The PDK used here is IHP SG13G2 with a modified .lib file: the timing, capacitance and power values were changed, while the .lef, .gds and wire RC files are unchanged. All results below are for the modified .lib, and differ from what the original PDK gives.

[src/rtl/edf_ic_pkg.sv]
// Shared constants and types for the EDF interrupt controller configuration path.
package edf_ic_pkg;

    localparam logic [31:0] DL_BASE = 32'h0000_0000;
    localparam logic [31:0] EN_BASE = 32'h0000_0100;

    typedef enum logic [2:0] {
        IDLE,
        WR_DL,
        GAP_DL,
        WR_EN,
        GAP_EN
    } cfg_state_e;

    // Word-aligned register slot for interrupt id within a bank.
    function automatic logic [31:0] slot_addr(input logic [31:0] base, input logic [31:0] id);
        return base + (id << 2);
    endfunction

endpackage

[src/rtl/edf_cfg_fifo.sv]
// Synchronous command FIFO; a count one bit wider than the pointers separates full from empty.
module edf_cfg_fifo #(
    parameter int unsigned Width = 8,
    parameter int unsigned Depth = 4
) (
    input  logic             clk_i,
    input  logic             rst_i,
    input  logic             push_i,
    input  logic [Width-1:0] data_i,
    input  logic             pop_i,
    output logic [Width-1:0] data_o,
    output logic             full_o,
    output logic             empty_o
);

    localparam int unsigned AddrW = (Depth > 1) ? $clog2(Depth) : 1;

    logic [Width-1:0] mem [Depth];
    logic [AddrW-1:0] wr_ptr;
    logic [AddrW-1:0] rd_ptr;
    logic [AddrW:0]   count;
    logic             do_push;
    logic             do_pop;

    assign full_o  = (count == (AddrW + 1)'(Depth));
    assign empty_o = (count == '0);
    assign do_push = push_i && !full_o;
    assign do_pop  = pop_i && !empty_o;
    assign data_o  = mem[rd_ptr];

    always_ff @(posedge clk_i or posedge rst_i) begin
        if (rst_i) begin
            wr_ptr <= '0;
            rd_ptr <= '0;
            count  <= '0;
        end else begin
            if (do_push) begin
                wr_ptr <= wr_ptr + AddrW'(1);
            end
            if (do_pop) begin
                rd_ptr <= rd_ptr + AddrW'(1);
            end
            unique case ({do_push, do_pop})
                2'b10:   count <= count + (AddrW + 1)'(1);
                2'b01:   count <= count - (AddrW + 1)'(1);
                default: count <= count;
            endcase
        end
    end

    // Storage carries no reset; only the pointers define validity.
    always_ff @(posedge clk_i) begin
        if (do_push) begin
            mem[wr_ptr] <= data_i;
        end
    end

endmodule

[src/rtl/edf_cfg_init.sv]
// Buffers per-interrupt programming commands and serialises each into a deadline
// write and an enable write to the EDF controller, with idle gaps after every write.
module edf_cfg_init
    import edf_ic_pkg::*;
#(
    parameter int unsigned NrParIrqs  = 2,
    parameter int unsigned SerLatency = 1,
    parameter int unsigned FifoDepth  = 4,
    parameter int unsigned DlWidth    = 16,
    localparam int unsigned IdWidth   = $clog2(NrParIrqs)
) (
    input  logic               clk_i,
    input  logic               rst_i,
    input  logic               cmd_valid_i,
    output logic               cmd_ready_o,
    input  logic [IdWidth-1:0] cmd_id_i,
    input  logic [DlWidth-1:0] cmd_deadline_i,
    input  logic               cmd_enable_i,
    output logic               cfg_req_o,
    output logic [31:0]        cfg_addr_o,
    output logic [31:0]        cfg_wdata_o,
    output logic               busy_o,
    output logic               err_o
);

    localparam int unsigned CntW = $clog2(SerLatency + 1);

    typedef struct packed {
        logic [IdWidth-1:0] id;
        logic [DlWidth-1:0] deadline;
        logic               enable;
    } cfg_cmd_t;

    localparam int unsigned CmdW = $bits(cfg_cmd_t);

    cfg_state_e         state;
    cfg_cmd_t           cmd_in;
    cfg_cmd_t           head;
    logic               fifo_full;
    logic               fifo_empty;
    logic               fifo_pop;
    logic               head_ok;
    logic [IdWidth-1:0] cur_id;
    logic               cur_en;
    logic [CntW-1:0]    gap_cnt;

    assign cmd_in.id       = cmd_id_i;
    assign cmd_in.deadline = cmd_deadline_i;
    assign cmd_in.enable   = cmd_enable_i;

    edf_cfg_fifo #(
        .Width (CmdW),
        .Depth (FifoDepth)
    ) u_fifo (
        .clk_i   (clk_i),
        .rst_i   (rst_i),
        .push_i  (cmd_valid_i),
        .data_i  (cmd_in),
        .pop_i   (fifo_pop),
        .data_o  (head),
        .full_o  (fifo_full),
        .empty_o (fifo_empty)
    );

    assign cmd_ready_o = !fifo_full;
    assign fifo_pop    = (state == IDLE) && !fifo_empty;
    assign head_ok     = (32'(head.id) < NrParIrqs);
    assign busy_o      = !fifo_empty || (state != IDLE);

    // Write sequencer: the deadline write is launched on the pop edge itself.
    always_ff @(posedge clk_i or posedge rst_i) begin
        if (rst_i) begin
            state       <= IDLE;
            cur_id      <= '0;
            cur_en      <= 1'b0;
            gap_cnt     <= '0;
            cfg_req_o   <= 1'b0;
            cfg_addr_o  <= '0;
            cfg_wdata_o <= '0;
            err_o       <= 1'b0;
        end else begin
            cfg_req_o <= 1'b0;
            err_o     <= 1'b0;
            unique case (state)
                IDLE: begin
                    if (!fifo_empty) begin
                        cur_id <= head.id;
                        cur_en <= head.enable;
                        if (head_ok) begin
                            cfg_req_o   <= 1'b1;
                            cfg_addr_o  <= slot_addr(DL_BASE, 32'(head.id));
                            cfg_wdata_o <= 32'(head.deadline);
                            state       <= WR_DL;
                        end else begin
                            err_o <= 1'b1;
                        end
                    end
                end
                WR_DL: begin
                    gap_cnt <= CntW'(SerLatency - 1);
                    state   <= GAP_DL;
                end
                GAP_DL: begin
                    if (gap_cnt == '0) begin
                        cfg_req_o   <= 1'b1;
                        cfg_addr_o  <= slot_addr(EN_BASE, 32'(cur_id));
                        cfg_wdata_o <= 32'(cur_en);
                        state       <= WR_EN;
                    end else begin
                        gap_cnt <= gap_cnt - CntW'(1);
                    end
                end
                WR_EN: begin
                    gap_cnt <= CntW'(SerLatency - 1);
                    state   <= GAP_EN;
                end
                GAP_EN: begin
                    if (gap_cnt == '0) begin
                        state <= IDLE;
                    end else begin
                        gap_cnt <= gap_cnt - CntW'(1);
                    end
                end
                default: state <= IDLE;
            endcase
        end
    end

endmodule

[config.mk]
export PLATFORM = ihp-sg13g2
export DESIGN_NAME = edf_cfg_init
export DESIGN_NICKNAME = d
export VERILOG_FILES = /design/src/rtl/edf_ic_pkg.sv /design/src/rtl/edf_cfg_fifo.sv /design/src/rtl/edf_cfg_init.sv
export SDC_FILE = /design/constraint.sdc
export NUM_CORES = 1
export LEC_CHECK = 0
export BUFFER_PORTS_ARGS = -buffer_cell sg13g2_buf_4
export CORE_UTILIZATION = 40
export CTS_CLUSTER_DIAMETER = 80
export DETAILED_ROUTE_END_ITERATION = 8
export GPL_ROUTABILITY_DRIVEN = 0
export LIB_FILES = /design/modified/sg13g2_stdcell_typ_1p20V_25C.lib
export PLACE_DENSITY = 0.61
export SYNTH_ARGS = -nofsm -noshare
export SYNTH_HDL_FRONTEND = slang
export SYNTH_SLANG_ARGS = --single-unit
[constraint.sdc]
create_clock -name clk_i -period 1.1 [get_ports clk_i]
set_clock_uncertainty 0.2 [all_clocks]
set_input_delay 0.165 -clock clk_i [delete_from_list [all_inputs] [get_ports clk_i]]
set_output_delay 0.165 -clock clk_i [all_outputs]
set_load 0.01 [all_outputs]
[ihp-sg13g2_excerpts/config.mk]
# From ihp-sg13g2/config.mk (excerpt)
# A value set with ?= is a default, which the design's own settings replace.
export DONT_USE_CELLS += \
sg13g2_lgcp_1 \
sg13g2_sighold \
sg13g2_slgcp_1 \
sg13g2_dfrbp_2
export CORE_MARGIN ?= 17.5
export PLACE_DENSITY ?= 0.65
export MIN_ROUTING_LAYER    ?= Metal2
export MAX_ROUTING_LAYER    ?= Metal5
[ihp-sg13g2_excerpts/tech.lef]
# From ihp-sg13g2/lef/sg13g2_tech.lef (excerpt)
LAYER Metal2
  TYPE ROUTING ;
  DIRECTION VERTICAL ;
  PITCH 0.48 ;
  WIDTH 0.20 ;
END Metal2
LAYER Metal3
  TYPE ROUTING ;
  DIRECTION HORIZONTAL ;
  PITCH 0.42 ;
  WIDTH 0.20 ;
END Metal3
LAYER Metal4
  TYPE ROUTING ;
  DIRECTION VERTICAL ;
  PITCH 0.48 ;
  WIDTH 0.20 ;
END Metal4
LAYER Metal5
  TYPE ROUTING ;
  DIRECTION HORIZONTAL ;
  PITCH 0.42 ;
  WIDTH 0.20 ;
END Metal5
# From ihp-sg13g2/lef/sg13g2_stdcell.lef (excerpt)
SITE CoreSite
  CLASS CORE ;
  SIZE 0.48 BY 3.78 ;
END CoreSite
[ihp-sg13g2_excerpts/setRC.tcl]
# From ihp-sg13g2/setRC.tcl (excerpt)
# kohm/um and pF/um, for estimates until the routed wires are extracted.
set_layer_rc -layer Metal2 -resistance 2.53519E-03 -capacitance 1.69121E-04
set_layer_rc -layer Metal3 -resistance 1.54329E-03 -capacitance 1.82832E-04
set_layer_rc -layer Metal4 -resistance 6.31424E-04 -capacitance 1.66454E-04
set_layer_rc -layer Metal5 -resistance 6.84051E-04 -capacitance 8.57431E-05
set_wire_rc -signal -resistance 2.07259E-03 -capacitance 1.73072E-04
set_wire_rc -clock -resistance 2.48603E-03 -capacitance 1.44812E-04
[ihp-sg13g2_excerpts/modified/cells.lib]
/* modified .lib: these are not the original PDK's values */
/* An excerpt, not the whole library; the values are the modified ones that the flow read. Cells:
   for some kinds of gate, the type with the most total area after synthesis of the first run. It
   also covers part of the worst setup path after layout of the first run. Delay tables are given
   for some arcs of that path, cut to the rows and columns near its slews and loads. Where several
   tables fit an arc's edges, the slowest sets its delay; tables that set no delay on this path are
   left out. Further tables are examples, with their first few index points only. Everything else is
   left out. */
/* /design/modified/sg13g2_stdcell_typ_1p20V_25C.lib (modified) */
library (sg13g2_stdcell_typ_1p20V_25C) {
  delay_model : table_lookup;
  capacitive_load_unit (1,pf);
  leakage_power_unit : "1pW";
  time_unit : "1ns";
  voltage_unit : "1V";
  nom_voltage : 1.2;
  power_lut_template (POWER_7x7ds1) {
    variable_1 : input_transition_time;
    variable_2 : total_output_net_capacitance;
  }
  lu_table_template (TIMING_DELAY_7x7ds1) {
    variable_1 : input_net_transition;
    variable_2 : total_output_net_capacitance;
  }
  power_lut_template (passive_POWER_7x1ds1) {
    variable_1 : input_transition_time;
  }
  cell (sg13g2_a21oi_2) {
    area : 14.5152;
    pin (Y) {
      direction : "output";
      function : "!((A1*A2)+B1)";
      timing () {
        related_pin : "A2";
        timing_sense : negative_unate;
        timing_type : combinational;
        cell_fall (TIMING_DELAY_7x7ds1) {
          index_1 ("0.0186, 0.0966");
          index_2 ("0.001, 0.0468");
          values ( \
            "0.0399106, 0.135166", \
            "0.0673265, 0.171806" \
          );
        }
      }
    }
    pin (A1) {
      direction : "input";
      capacitance : 0.00569678;
    }
    pin (A2) {
      direction : "input";
      capacitance : 0.00595867;
    }
    pin (B1) {
      direction : "input";
      capacitance : 0.00552731;
    }
  }
  cell (sg13g2_a22oi_1) {
    area : 10.8486;
    cell_leakage_power : 272.175;
    pin (Y) {
      direction : "output";
      function : "!((A1*A2)+(B1*B2))";
    }
    pin (A1) {
      direction : "input";
      capacitance : 0.00304154;
    }
    pin (A2) {
      direction : "input";
      capacitance : 0.00303378;
    }
    pin (B1) {
      direction : "input";
      capacitance : 0.00297711;
    }
    pin (B2) {
      direction : "input";
      capacitance : 0.00295508;
    }
  }
  cell (sg13g2_and3_1) {
    area : 12.7008;
    cell_leakage_power : 206.793;
    pin (X) {
      direction : "output";
      function : "(A*B*C)";
      timing () {
        related_pin : "A";
        timing_sense : positive_unate;
        timing_type : combinational;
        cell_rise (TIMING_DELAY_7x7ds1) {
          index_1 ("0.0186, 0.0966, 0.174");
          index_2 ("0.001, 0.0234");
          values ( \
            "0.0674253, 0.124131", \
            "0.091275, 0.148363", \
            "0.108637, 0.166877" \
          );
        }
      }
    }
    pin (A) {
      direction : "input";
      capacitance : 0.00263715;
    }
    pin (B) {
      direction : "input";
      capacitance : 0.00261499;
    }
    pin (C) {
      direction : "input";
      capacitance : 0.00262338;
    }
  }
  cell (sg13g2_buf_1) {
    area : 7.2576;
    cell_leakage_power : 166.579;
    pin (X) {
      direction : "output";
      function : "A";
      internal_power () {
        related_pin : "A";
        rise_power (POWER_7x7ds1) {
          index_1 ("0.0186, 0.0966, 0.174");
          index_2 ("0.001, 0.0234, 0.039");
          values ( \
            "0.00800019, 0.00857419, 0.00855945", \
            "0.00762027, 0.00809075, 0.00819827", \
            "0.00767346, 0.0080186, 0.00803067" \
          );
        }
      }
    }
    pin (A) {
      direction : "input";
      capacitance : 0.00233129;
    }
  }
  cell (sg13g2_dfrbpq_1) {
    area : 48.9888;
    cell_leakage_power : 1046.56;
    pin (Q) {
      direction : "output";
      function : "IQ";
    }
    pin (CLK) {
      direction : "input";
      capacitance : 0.00216035;
      internal_power () {
        rise_power (passive_POWER_7x1ds1) {
          index_1 ("0.0186, 0.0966");
          values ( \
            "0.00961072, 0.00927463" \
          );
        }
      }
    }
    pin (D) {
      direction : "input";
      capacitance : 0.0011073;
    }
    pin (RESET_B) {
      direction : "input";
      capacitance : 0.00396759;
    }
    ff (IQ,IQN) {
      clear : "RESET_B'";
      clocked_on : "CLK";
      next_state : "D";
    }
  }
  cell (sg13g2_dfrbpq_2) {
    area : 50.8032;
    pin (Q) {
      direction : "output";
      function : "IQ";
      timing () {
        related_pin : "CLK";
        timing_sense : non_unate;
        timing_type : rising_edge;
        cell_fall (TIMING_DELAY_7x7ds1) {
          index_1 ("0.0186, 0.0966");
          index_2 ("0.001, 0.0468");
          values ( \
            "0.0984096, 0.13521", \
            "0.12058, 0.157338" \
          );
        }
      }
    }
    pin (CLK) {
      direction : "input";
      capacitance : 0.00216767;
    }
    pin (D) {
      direction : "input";
      capacitance : 0.00111016;
    }
    pin (RESET_B) {
      direction : "input";
      capacitance : 0.00400196;
    }
    ff (IQ,IQN) {
      clear : "RESET_B'";
      clocked_on : "CLK";
      next_state : "D";
    }
  }
  cell (sg13g2_dlygate4sd3_1) {
    area : 16.3296;
    pin (X) {
      direction : "output";
      function : "A";
      timing () {
        related_pin : "A";
        timing_sense : positive_unate;
        timing_type : combinational;
        cell_fall (TIMING_DELAY_7x7ds1) {
          index_1 ("0.0186, 0.0966, 0.174");
          index_2 ("0.001, 0.0234, 0.039");
          values ( \
            "0.215358, 0.262231, 0.285916", \
            "0.241245, 0.288104, 0.311478", \
            "0.262931, 0.309827, 0.333551" \
          );
        }
      }
    }
    pin (A) {
      direction : "input";
      capacitance : 0.0015468;
    }
  }
  cell (sg13g2_inv_1) {
    area : 5.4432;
    cell_leakage_power : 73.7137;
    pin (Y) {
      direction : "output";
      function : "!(A)";
      timing () {
        related_pin : "A";
        timing_sense : negative_unate;
        timing_type : combinational;
        cell_rise (TIMING_DELAY_7x7ds1) {
          index_1 ("0.0186, 0.0966");
          index_2 ("0.001, 0.0234");
          values ( \
            "0.0150122, 0.0619747", \
            "0.0290784, 0.0929867" \
          );
        }
      }
    }
    pin (A) {
      direction : "input";
      capacitance : 0.00289612;
    }
  }
  cell (sg13g2_mux2_1) {
    area : 18.144;
    cell_leakage_power : 549.336;
    pin (X) {
      direction : "output";
      function : "(!S*A0)+(S*A1)";
      timing () {
        related_pin : "A0";
        timing_sense : positive_unate;
        timing_type : combinational;
        cell_rise (TIMING_DELAY_7x7ds1) {
          index_1 ("0.0186, 0.0966, 0.174");
          index_2 ("0.001, 0.0234");
          values ( \
            "0.0404365, 0.076582", \
            "0.0586134, 0.0949291", \
            "0.0709826, 0.107755" \
          );
        }
      }
      internal_power () {
        related_pin : "S";
        rise_power (POWER_7x7ds1) {
          index_1 ("0.0186, 0.0966");
          index_2 ("0.001, 0.0234, 0.039");
          values ( \
            "0.0108014, 0.0112543, 0.011287", \
            "0.0106927, 0.0111226, 0.0111921" \
          );
        }
      }
    }
    pin (A0) {
      direction : "input";
      capacitance : 0.00294738;
    }
    pin (A1) {
      direction : "input";
      capacitance : 0.00305769;
    }
    pin (S) {
      direction : "input";
      capacitance : 0.00535333;
    }
  }
  cell (sg13g2_nand2_1) {
    area : 7.2576;
    cell_leakage_power : 158.429;
    pin (Y) {
      direction : "output";
      function : "!(A*B)";
      timing () {
        related_pin : "A";
        timing_sense : negative_unate;
        timing_type : combinational;
        cell_rise (TIMING_DELAY_7x7ds1) {
          index_1 ("0.0186, 0.0966");
          index_2 ("0.001, 0.0234, 0.039");
          values ( \
            "0.0147667, 0.0564592, 0.0845624", \
            "0.0284086, 0.0841834, 0.113289" \
          );
        }
      }
    }
    pin (A) {
      direction : "input";
      capacitance : 0.0026262;
    }
    pin (B) {
      direction : "input";
      capacitance : 0.00271009;
    }
  }
  cell (sg13g2_nor2_1) {
    area : 7.2576;
    cell_leakage_power : 90.3866;
    pin (Y) {
      direction : "output";
      function : "!(A+B)";
    }
    pin (A) {
      direction : "input";
      capacitance : 0.00343597;
    }
    pin (B) {
      direction : "input";
      capacitance : 0.00329854;
    }
  }
  cell (sg13g2_nor2_2) {
    area : 10.8864;
    pin (Y) {
      direction : "output";
      function : "!(A+B)";
      timing () {
        related_pin : "A";
        timing_sense : negative_unate;
        timing_type : combinational;
        cell_rise (TIMING_DELAY_7x7ds1) {
          index_1 ("0.0186, 0.0966");
          index_2 ("0.001, 0.0234, 0.039");
          values ( \
            "0.0208791, 0.0562876, 0.0803268", \
            "0.0332459, 0.0725559, 0.097017" \
          );
        }
      }
    }
    pin (A) {
      direction : "input";
      capacitance : 0.00655775;
    }
    pin (B) {
      direction : "input";
      capacitance : 0.00633288;
    }
  }
  cell (sg13g2_o21ai_1) {
    area : 9.072;
    cell_leakage_power : 181.095;
    pin (Y) {
      direction : "output";
      function : "!((A1+A2)*B1)";
      timing () {
        related_pin : "A1";
        timing_sense : negative_unate;
        timing_type : combinational;
        cell_rise (TIMING_DELAY_7x7ds1) {
          index_1 ("0.0186, 0.0966, 0.174");
          index_2 ("0.001, 0.0234, 0.039");
          values ( \
            "0.0588205, 0.196792, 0.291266", \
            "0.0839065, 0.225308, 0.320031", \
            "0.100218, 0.249713, 0.344783" \
          );
        }
      }
    }
    pin (A1) {
      direction : "input";
      capacitance : 0.00259609;
    }
    pin (A2) {
      direction : "input";
      capacitance : 0.00257226;
    }
    pin (B1) {
      direction : "input";
      capacitance : 0.00247142;
    }
  }
  cell (sg13g2_or3_1) {
    area : 12.7008;
    cell_leakage_power : 220.681;
    pin (X) {
      direction : "output";
      function : "(A+B+C)";
      timing () {
        related_pin : "A";
        timing_sense : positive_unate;
        timing_type : combinational;
        cell_rise (TIMING_DELAY_7x7ds1) {
          index_1 ("0.0186, 0.0966, 0.174");
          index_2 ("0.001, 0.0234");
          values ( \
            "0.0374427, 0.0766743", \
            "0.0611564, 0.100617", \
            "0.0772786, 0.117372" \
          );
        }
      }
    }
    pin (A) {
      direction : "input";
      capacitance : 0.00233481;
    }
    pin (B) {
      direction : "input";
      capacitance : 0.00227487;
    }
    pin (C) {
      direction : "input";
      capacitance : 0.00216277;
    }
  }
  cell (sg13g2_tiehi) {
    area : 7.2576;
    cell_leakage_power : 84.1958;
    pin (L_HI) {
      direction : "output";
      function : "1";
    }
  }
  cell (sg13g2_xnor2_1) {
    area : 14.5152;
    cell_leakage_power : 257.092;
    pin (Y) {
      direction : "output";
      function : "!(A^B)";
    }
    pin (A) {
      direction : "input";
      capacitance : 0.004385;
    }
    pin (B) {
      direction : "input";
      capacitance : 0.00396888;
    }
  }
  cell (sg13g2_xor2_1) {
    area : 14.5152;
    pin (X) {
      direction : "output";
      function : "(A^B)";
      timing () {
        related_pin : "B";
        timing_sense : positive_unate;
        timing_type : combinational;
        when : "!A";
        cell_fall (TIMING_DELAY_7x7ds1) {
          index_1 ("0.0186, 0.0966, 0.174");
          index_2 ("0.001, 0.0234");
          values ( \
            "0.0591041, 0.103569", \
            "0.0818899, 0.12741", \
            "0.0974061, 0.144071" \
          );
        }
      }
    }
    pin (A) {
      direction : "input";
      capacitance : 0.00448131;
    }
    pin (B) {
      direction : "input";
      capacitance : 0.00400578;
    }
  }
}
The following results are with the modified .lib, not the original.
The excerpt's cells in the synthesized netlist of the first run
{ "synth_cell_usage": {"columns": ["lib_cell", "count", "total_area_um2"], "rows": [
  ["dfrbpq_1", 103, 5045.8],
  ["mux2_1", 68, 1233.8],
  ["buf_1", 48, 348.4],
  ["a22oi_1", 15, 162.7],
  ["inv_1", 19, 103.4],
  ["nor2_1", 9, 65.3],
  ["nand2_1", 8, 58.1],
  ["xnor2_1", 4, 58.1],
  ["xor2_1", 2, 29.0],
  ["o21ai_1", 3, 27.2],
  ["a21oi_2", 1, 14.5],
  ["and3_1", 1, 12.7],
  ["or3_1", 1, 12.7],
  ["nor2_2", 1, 10.9],
  ["tiehi", 1, 7.3],
  ["other types (19)", 67, 1406.2],
  ["total", 351, 8596.1]
]} }

Slew, load and delay along the final worst setup path of the first run
Extracted parasitics: loads include the wires, and delays are computed at the effective capacitance, not at the whole load.
{ "layout_path_start": {"kind": "register to register", "launch_clk_at_ns": 0.1640} }
{ "layout_path_arcs": {"columns": ["lib_cell", "arc", "edge_in_out", "input_wire_delay_ns", "input_slew_ns", "load_pF", "arc_delay_ns", "out_arrival_ns"], "rows": [
  ["dfrbpq_2", "CLK->Q", "rise->fall", 0.0000, 0.0148, 0.0342, 0.1235, 0.2876],
  ["nor2_2", "A->Y", "fall->rise", 0.0006, 0.0385, 0.0129, 0.0433, 0.3315],
  ["a21oi_2", "A2->Y", "rise->fall", 0.0002, 0.0380, 0.0176, 0.0820, 0.4137],
  ["dlygate4sd3_1", "A->X", "fall->fall", 0.0001, 0.0698, 0.0094, 0.2500, 0.6638],
  ["xor2_1", "B->X", "fall->fall", 0.0001, 0.0333, 0.0024, 0.0661, 0.7300],
  ["dlygate4sd3_1", "A->X", "fall->fall", 0.0000, 0.0291, 0.0028, 0.2225, 0.9525]
]} }
{ "layout_capture": {"arrival_time_ns": 0.9525, "t_required_ns": 0.9961, "slack_ns": 0.0436} }

The following results are with the modified .lib, not the original.
==> flow_summary.toml, run 1 <==
[route]
drtPass1Iterations = 4
routedWlPerCell_um = 25.2
drc = 0
drt-total-wl_um = 15200
wl_metal2_um = 8350
avgViaCountPerCell = 5.08
via_count = 3056
route.metal3.wl_um = 6790
route.metal4.wl_um = 34
route.antenna.remaining_nets = 0
maxUsedRoutingLayer = "Metal4"
drt_iter0_drc = 138

[power_and_ir_drop]
p_per_area_mw_per_mm2 = 1550
switchingPower_mw = 3.55
leakagePower_nw = 1020
comb_power_share_pct = 38.9
intPower_mw = 15.2
ir_worst_vdd_mv = 8.03
p_clk_share_pct = 22.1
seqPwrFrac_pct = 39.1
p_sw_share_pct = 18.9

[critical_path]
arrival_ps = 950
startpoint_type = "register"
cp-end-kind = "register"
path_class = "register to register"
required_ps = 1000
cp_max_fo = 7

[sta]
post-route-period-util_pct = 96.0
finalSetupViolCount = 0
relSlewSlack_pct = 90.6
hold_viol = 1
min_period_ps = 1060
maxSlewViolCount = 0
clock.fmax_ghz = 0.947
finalSetupTns_ps = 0
tightestPinTransition_ps = 235
drv_fanout = 1
holdWs_ps = -1.26
rsz0062_at_grt = "no"

[hold_path]
hold_path.class = "register to register"

[outcome]
status = "complete, but fails checks"
violations = "hold timing, fanout limit"

[floorplan]
die_x_um = 182
start_util_pct = 41.0
die_h_um = 182
ioPinCount = 89
die_area_sq_mm = 0.0330
n_tap_cell = 0
row_count = 38
coreArea_sq_mm = 0.0210

[global_route]
gr-usage-all-layers_pct = 6.35
grt_max_degree = 17
grt_remaining_overflow = 0
antenna_found_initial = 0
grt_pass1_vias = 3463
grt_pass1_wl_um = 24000

[job]
drv_cap = 0

[finish]
antennaDiodeCount = 0
nNetsFinal = 616
design_area_sq_mm = 0.0122
final_common_cell = "dlygate4sd3_1"
drive_gt1_share_pct = 14.1
fill_cells = 1014
final_cell_mix = "dlygate4sd3_1 (102), dfrbpq_1 (101), tiehi (72)"
final_util_pct = 58.0
syn2layout_area_growth_pct = 41.4

[clocking]
cts_buffers = 17
worstSkewPairLatency_ps = 170
clk_pin_slew_ps = 10
cts_sinks = 103
htreeDepth = 4
cts_tree = "done"
cts-root-buf = "buf_8"
postCtsSetupBuffers = 0
clk_path_buf_depth = 2

[synthesis]
ys.flop_type = "dfrbpq_1"
ys_ff_latch = 103
ys_warn_count = 1
syn_inst = 351
ys_types = 34
seq_area_frac_synth_pct = 58.7
syn_area_sq_mm = 0.00860
syn_area_per_cell_sq_um = 24.5

[placement]
dp.final_hpwl_um = 10500
dpl_cell_area_sq_mm = 0.00967
portBuffers = 41
final cells by class:
cell class | count | area, sq um | share of cell area, %
Sequential cell | 103 | 5050 | 41.5
Clock buffer | 26 | 815 | 6.70
Timing Repair Buffer | 173 | 2540 | 20.9
Tie cell | 119 | 864 | 7.11
Inverter | 20 | 114 | 0.941
Multi-Input combinational cell | 161 | 2770 | 22.8
per-stage QoR:
step           worst slack (ps)  cells  power [mW]  hold WS (ps)
2_1_floorplan               282    468        11.1         -42.8
3_3_place_gp                122    474        12.1         -34.2
3_5_place_dp                117    474        12.2         -30.2
4_1_cts                    11.1    601        18.8         -19.8
5_1_grt                    5.66    602        19.6          4.95
6_report                   43.6    602        18.8         -1.26
cells in the mapped netlist, types with 2 or more instances:
| library cell | count | share of area [%] |
|---|---|---|
| buf_16 | 2 | 1.1 |
| buf_2 | 6 | 0.63 |
| buf_8 | 3 | 0.82 |
| nand2_1 | 8 | 0.68 |
| mux2_1 | 68 | 14 |
| nor3_1 | 5 | 0.53 |
| nor2b_1 | 2 | 0.21 |
| nand2b_1 | 2 | 0.21 |
| buf_4 | 6 | 1.0 |
| mux2_2 | 9 | 2.1 |
| dfrbpq_1 | 103 | 59 |
| a21oi_1 | 3 | 0.32 |
| nor2_1 | 9 | 0.76 |
| inv_1 | 19 | 1.2 |
| nand3b_1 | 2 | 0.30 |
| mux4_1 | 18 | 8.0 |
| a21o_1 | 2 | 0.30 |
| xor2_1 | 2 | 0.34 |
| a22oi_1 | 15 | 1.9 |
| buf_1 | 48 | 4.1 |
| o21ai_1 | 3 | 0.32 |
| xnor2_1 | 4 | 0.68 |
sequential cells by signal (all words and copies together) (netlist names):
register and cells:
u_fifo.mem 72, cfg_addr_o 2, cur_en 1, cur_id 1, u_fifo.wr_ptr 2, cfg_req_o 1, state 3, u_fifo.count 3
u_fifo.rd_ptr 2, cfg_wdata_o 16
power groups by stage:
stage / Clock (mW) / Combinational (mW) / Sequential [mW]
finish: 4.14 / 7.30 / 7.34
global route: 4.33 / 7.77 / 7.51
CTS: 4.21 / 7.29 / 7.33
detailed placement: 0 / 4.77 / 7.46
global placement: 0 / 4.69 / 7.42
floorplan: 0 / 3.90 / 7.17
repair_timing:
action | 4_1_cts | 5_1_grt
endpoints found under the hold margin | 82 | 1
resized for setup | 0 | 2
setup endpoints to repair | 0 | 1
hold buffers | 101 | 1
final timing paths:
check                                      from               end  slack (ps)  cells past startpoint
max in group asynchronous                 rst_i    cfg_wdata_o[2]         510                      4
worst min-delay path            u_fifo.count[0]   u_fifo.count[0]          -1                      2
worst max-delay path            u_fifo.count[0]  u_fifo.wr_ptr[0]          40                      5
worst max register to register  u_fifo.count[0]  u_fifo.wr_ptr[0]          40                      5
min in group asynchronous                 rst_i   cfg_wdata_o[13]          20                      2
worst min register to register  u_fifo.count[0]   u_fifo.count[0]          -1                      2
logic make-up (layout without fill, tap and decap cells):
group	Yosys count	after routing	share of synthesized area (%)
DFF	103	103	58.7
and+or+nand+nor	35	35	3.63
muxes	95	95	24.4
buffers and inverters	85	219	8.91
xor gates and xnor gates	6	6	1.01
other	2	119	0.169
AOI/OAI and AO/OA	25	25	3.16
layer usage:
metal | vias to the layer above | global-route usage, %
Metal2 | 1379 | 16.1
Metal1 | 1669 | -
Metal5 | - | 0
Metal4 | 0 | 0
Metal3 | 8 | 9.95
worst max-delay path, cell delays in order, from the launching register on:
cell,delay (ps)
dfrbpq_2,120
nor2_2,40
a21oi_2,80
dlygate4sd3_1,250
xor2_1,70
dlygate4sd3_1,220
(Power assumes the default switching activity.)
==> run 2, diff against run 1 <==
==> constraint.sdc (replaced) <==
create_clock -name clk_i -period 1.1 [get_ports clk_i]
set_clock_uncertainty 0.2 [all_clocks]
set_input_delay 0.275 -clock clk_i [delete_from_list [all_inputs] [get_ports clk_i]]
set_output_delay 0.275 -clock clk_i [all_outputs]
set_load 0.01 [all_outputs]
The following results are with the modified .lib, not the original.
==> run 2 against run 1 <==
Compared with the run above: hold slack better by 8.2 ps; first-iteration DRC count down 13%; combinational power down 1%; the flow finishes with violations (fanout limit); largest power group unchanged; largest cell class unchanged.
==> flow_summary.toml, run 2 (synthesis results as in run 1) <==
[placement]
post-place-cells = 476
portBuffers = 41
dp.final_hpwl_um = 10600

[sta]
tightestPinTransition_ps = 234
min_period_ps = 989
maxSlewViolCount = 0
post-route-period-util_pct = 89.9
relSlewSlack_pct = 90.7
finalSetupViolCount = 0
hold_viol = 0
finalSetupTns_ps = 0
clock.fmax_ghz = 1.01
drv_fanout = 1
rsz0062_at_grt = "no"

[critical_path]
startpoint = "state[2]"
crit_end = "busy_o"
rr_worst_depth = 6
cpPeakStageDelay_ps = 130
cpMaxStageDelayCell = "nor3_2"
crit_chain = "nor3_2 > nand2_1 > buf_4"
required_ps = 620
cp_max_fo = 7
startpoint_type = "register"
rrSetupSlack_ps = 220
r2r_end = "u_fifo.mem[1][12]"
cp-end-kind = "output port"
cp_top_family = "simple AND/OR/NAND/NOR gates"
path_class = "register to output port"
arrival_ps = 510
path_depth = 3
critical_path_buf_inv_count = 1
rr_startpoint = "u_fifo.count[1]"

[power_and_ir_drop]
p_clk_share_pct = 22.2
seqPwrFrac_pct = 39.2
p_sw_share_pct = 19.0
leakagePower_nw = 1050
switchingPower_mw = 3.55
intPower_mw = 15.1
p_per_area_mw_per_mm2 = 1580
comb_power_share_pct = 38.6
ir_worst_vdd_mv = 26.7

[route]
route.metal4.wl_um = 77
drc = 0
routedWlPerCell_um = 26.0
drt-total-wl_um = 15100
avgViaCountPerCell = 5.05
wl_metal2_um = 8180
drt_iter0_drc = 120
route.metal3.wl_um = 6860
via_count = 2937
route.antenna.remaining_nets = 0
drtPass1Iterations = 4

[finish]
final_common_cell = "dfrbpq_1"
syn2layout_area_growth_pct = 37.7
final_cells = 582
antennaDiodeCount = 0
largest_reg_flops = 72
final_cell_mix = "dfrbpq_1 (103), dlygate4sd3_1 (80), tiehi (72)"
drive_gt1_share_pct = 14.8
top_register = "u_fifo.mem"
reg.largest.list = "u_fifo.mem x72, cfg_wdata_o x16"
nNetsFinal = 596

[floorplan]
die_h_um = 182
coreArea_sq_mm = 0.0210
ioPinCount = 89
start_util_pct = 41.0
die_x_um = 182
row_count = 38
die_area_sq_mm = 0.0330
n_tap_cell = 0

[global_route]
antenna_found_initial = 0
grt_pass1_wl_um = 23600
grt_pass1_vias = 3358
gr-usage-all-layers_pct = 6.34
grt_max_degree = 17
grt_remaining_overflow = 0

[clocking]
clk_path_buf_depth = 2
cts_sinks = 103
htreeDepth = 4
cts-root-buf = "buf_8"
cts_buffers = 17
clk_pin_slew_ps = 20
cts_tree = "done"
worstSkewPairLatency_ps = 160

[hold_path]
worstHoldStart = "state[0]"
hold_path.class = "register to register"

[job]
drv_cap = 0

[outcome]
violations = "fanout limit"
status = "complete, but fails checks"
## run 2: final cells by class
type / count / area (sq um)
fill: 1033 / 9130
sequential: 103 / 5050
multi-input combinational: 161 / 2770
timing repair buffer: 153 / 2220
tie: 119 / 864
clock buffer: 26 / 815
inverter: 20 / 114
## run 2: metal layers
metal   part of all wire (%)  GRT usage (%)
Metal2                    54           15.6
Metal5                     0              0
Metal3                    45           10.3
Metal4                  0.51              0
## run 2: how the worst min path moves through the flow
stage | depth (start not counted) | slack (ps) | to
after global routing | 2 | 0.2 | u_fifo.mem[3][14]
after global placement | 1 | -30 | state[1]
after floorplan | 1 | -40 | state[2]
after CTS | 2 | 6 | state[1]
final | 2 | 7 | state[1]
after detailed placement | 1 | -30 | state[1]
## run 2: stage by stage
step	power (mW)	hold slack (ps)	instance area, sq um	setup WS (ps)	util (%)
6_report	18.7	6.92	11800	111	56.5
2_1_floorplan	11.1	-42.8	9450	172	-
3_3_place_gp	12.2	-34.6	9710	83.0	46.3
3_5_place_dp	12.3	-32.1	9710	73.8	46.3
5_1_grt	19.5	0.246	11800	66.5	56.5
4_1_cts	18.7	5.57	11800	98.4	56.4
## run 2: what timing repair did
| action | in CTS | in global routing |
|---|---|---|
| hold endpoints to repair | 79 | 3 |
| setup buffers | 0 | 0 |
| hold buffers | 79 | 1 |
| endpoints found under the setup margin | 0 | 0 |
| gates resized for setup | 0 | 0 |
## run 2: power groups by stage
stage / Combinational [mW] / Sequential (mW) / Clock, mW
after floorplan: 3.90 / 7.17 / 0
after global placement: 4.76 / 7.41 / 0
after detailed placement: 4.83 / 7.43 / 0
after CTS: 7.23 / 7.31 / 4.19
after global routing: 7.67 / 7.47 / 4.33
final: 7.22 / 7.31 / 4.14
## run 2: tightest hold or removal path: stages, from the launching register on
cell      delay, ps
dfrbpq_1        120
xnor2_1          50
nor2_1           10
==> run 3, diff against run 2 <==
Settings changed: ABC_AREA set to 1.
The following results are with the modified .lib, not the original.
==> run 3 against run 2 <==
Compared with the run above: the run ends with hold timing, fanout limit unresolved; synthesized cell count increased by 69%; cell count grew 48%; via count grew 43%; global-route usage rose by 0.90 points; critical endpoint is now u_fifo.mem[3][10]; routed wire length grew 23%; critical path depth up 5; final area up 9.7%; maximum frequency is 3.8% lower; total power decreased by 0.42%; first-iteration DRC count is 5.0% higher; clock power rose by 1%; combinational power shrank 0.7%.
==> flow_summary.toml, run 3 <==
[global_route]
gr-usage-all-layers_pct = 7.24
grt_remaining_overflow = 0
grt_max_degree = 17
grt_pass1_vias = 4508
grt_pass1_wl_um = 29700
antenna_found_initial = 0

[sta]
finalSetupViolCount = 0
relSlewSlack_pct = 94.7
post-route-period-util_pct = 93.5
rsz0062_at_grt = "no"
fin_ws_ps = 71.8
maxSlewViolCount = 0
clock.fmax_ghz = 0.973
drv_fanout = 1
finalSetupTns_ps = 0
tightestPinTransition_ps = 132
min_period_ps = 1030
holdWs_ps = -2.98
hold_viol = 1

[critical_path]
path_class = "register to register"
cp_max_fo = 8
required_ps = 1010
cpMaxStageDelayCell = "dlygate4sd3_1"
crit_chain = "nor3_2 > nor2b_2 > nand2_2 > nor2_2 > buf_1 > nand2_2 > o21ai_1 > dlygate4sd3_1"
cpPeakStageDelay_ps = 220
cp_common_cell = "nand2_2"
cp-end-kind = "register"
startpoint_type = "register"
arrival_ps = 930
cp_top_family = "buffers and inverters"
critical_path_buf_inv_count = 2

[finish]
multi_input_area_sq_mm = 0.00306
top_register = "u_fifo.mem"
drive_gt1_share_pct = 13.0
final_cell_mix = "nand2_1 (116), dlygate4sd3_1 (104), dfrbpq_1 (103)"
fill_cells = 1249
largest_reg_flops = 72
seqCellArea_sq_mm = 0.00505
final_common_cell = "nand2_1"
nNetsFinal = 873
syn2layout_area_growth_pct = 37.2
antennaDiodeCount = 0
reg.largest.list = "u_fifo.mem x72, cfg_wdata_o x16"

[clocking]
worstSkewPairLatency_ps = 170
cts_sinks = 103
htreeDepth = 4
clk_pin_slew_ps = 20
clk_path_buf_depth = 2
cts-root-buf = "buf_8"
cts_tree = "done"
cts_buffers = 17

[hold_path]
hold_path.class = "register to register"

[synthesis]
ys.flop_type = "dfrbpq_1"
yosys-top-cells-area = "dfrbpq_1 (53%), nand2_1 (8.9%), o21ai_1 (7.0%), nand3_1 (4.5%), inv_1 (4.4%)"
ys_warn_count = 1
syn_area_sq_mm = 0.00946
synthTopCellsByCount = "nand2_1 (116), dfrbpq_1 (103), inv_1 (76)"
synth_top_cell_by_area = "dfrbpq_1"
seq_area_frac_synth_pct = 53.3
ys_ff_latch = 103
syn_area_per_cell_sq_um = 15.9
syn_inst = 594
ys_types = 27
post-synth-top-count-cell = "nand2_1"
netlist.area_leader.share_pct = 53.3

[floorplan]
coreArea_sq_mm = 0.0232
ioPinCount = 89
n_tap_cell = 0
die_h_um = 189
start_util_pct = 40.9
die_x_um = 189
die_area_sq_mm = 0.0356
row_count = 40

[placement]
dp.final_hpwl_um = 13100
portBuffers = 41
dp_worst_setup_slack_ps = 93.3

[outcome]
violations = "hold timing, fanout limit"
status = "complete, but fails checks"

[power_and_ir_drop]
p_per_area_mw_per_mm2 = 1430
ir_worst_vdd_mv = 46.7
leakagePower_nw = 1110

[route]
routedWlPerCell_um = 21.7
route.antenna.remaining_nets = 0
avgViaCountPerCell = 4.89
drc = 0
via_count = 4203
drt-total-wl_um = 18600
drtPass1Iterations = 4
drt_iter0_drc = 126

[job]
drv_cap = 0
==> run 3: path summary, 6_finish.rpt <==
path                            slack (ps)  depth (start not counted)             start           endpoint
worst max-delay path                    70                          8   u_fifo.count[0]  u_fifo.mem[3][10]
worst min-delay path                    -3                          2  u_fifo.mem[2][1]   u_fifo.mem[2][1]
worst max register to register          70                          8   u_fifo.count[0]  u_fifo.mem[3][10]
worst min register to register          -3                          2  u_fifo.mem[2][1]   u_fifo.mem[2][1]
max in group asynchronous              390                          4             rst_i     cfg_wdata_o[0]
min in group asynchronous              150                          3             rst_i     cfg_wdata_o[1]
==> run 3: metrics by stage <==
step	power, mW	hold slack, ps	util (%)	instance area, sq um	instances
floorplan	10.7	-43.2	-	10300	711
global placement	11.7	-34.4	45.2	10500	729
detailed placement	11.9	-35.1	45.2	10500	729
CTS	18.6	0.197	55.3	12800	848
global route	19.6	1.49	56.1	13000	859
finish	18.6	-2.98	56.1	13000	859
==> run 3: cell families (layout without fill, tap and decap cells) <==
group | Yosys count | count (layout) | synth area share (%)
buffers and inverters | 155 | 303 | 14.1
AND/OR/NAND/NOR | 234 | 234 | 20.7
AO/OA/AOI/OAI | 77 | 77 | 7.42
multiplexers | 19 | 19 | 3.64
XOR/XNOR | 4 | 4 | 0.614
other | 2 | 119 | 0.153
flip-flops | 103 | 103 | 53.3
==> run 3: per-layer routing <==
metal	track usage [%]	up-vias	routed length, um
Metal1	-	2306	-
Metal3	11.3	26	8210
Metal2	18.5	1871	10300
Metal4	0	0	138
Metal5	0	-	0
==> run 3: cell type report <==
class                           instances  share of cell area, %
Sequential cell                       103                   38.9
Tie cell                              119                   6.65
Multi-Input combinational cell        334                   23.6
Inverter                               81                   3.52
Clock buffer                           26                   6.28
Timing Repair Buffer                  196                   21.1
==> run 3: tightest hold or removal path, delay by kind of cell (launching register included) <==
family / cells / cell delay [ps]
AO/OA/AOI/OAI: 1 / 50
flip-flops: 1 / 100
buffers and inverters: 1 / 20
==> run 3: power breakdown <==
group	switching [mW]	internal [mW]
Sequential	0.605	6.62
Clock	1.05	3.15
Combinational	2.57	4.60
Total	4.22	14.4
==> run 3: what timing repair did <==
| item | CTS | global route |
|---|---|---|
| gates resized for setup | 0 | 0 |
| endpoints found under the hold margin | 90 | 25 |
| hold buffers | 93 | 11 |
| setup endpoints to repair | 0 | 0 |
| setup buffers | 0 | 0 |
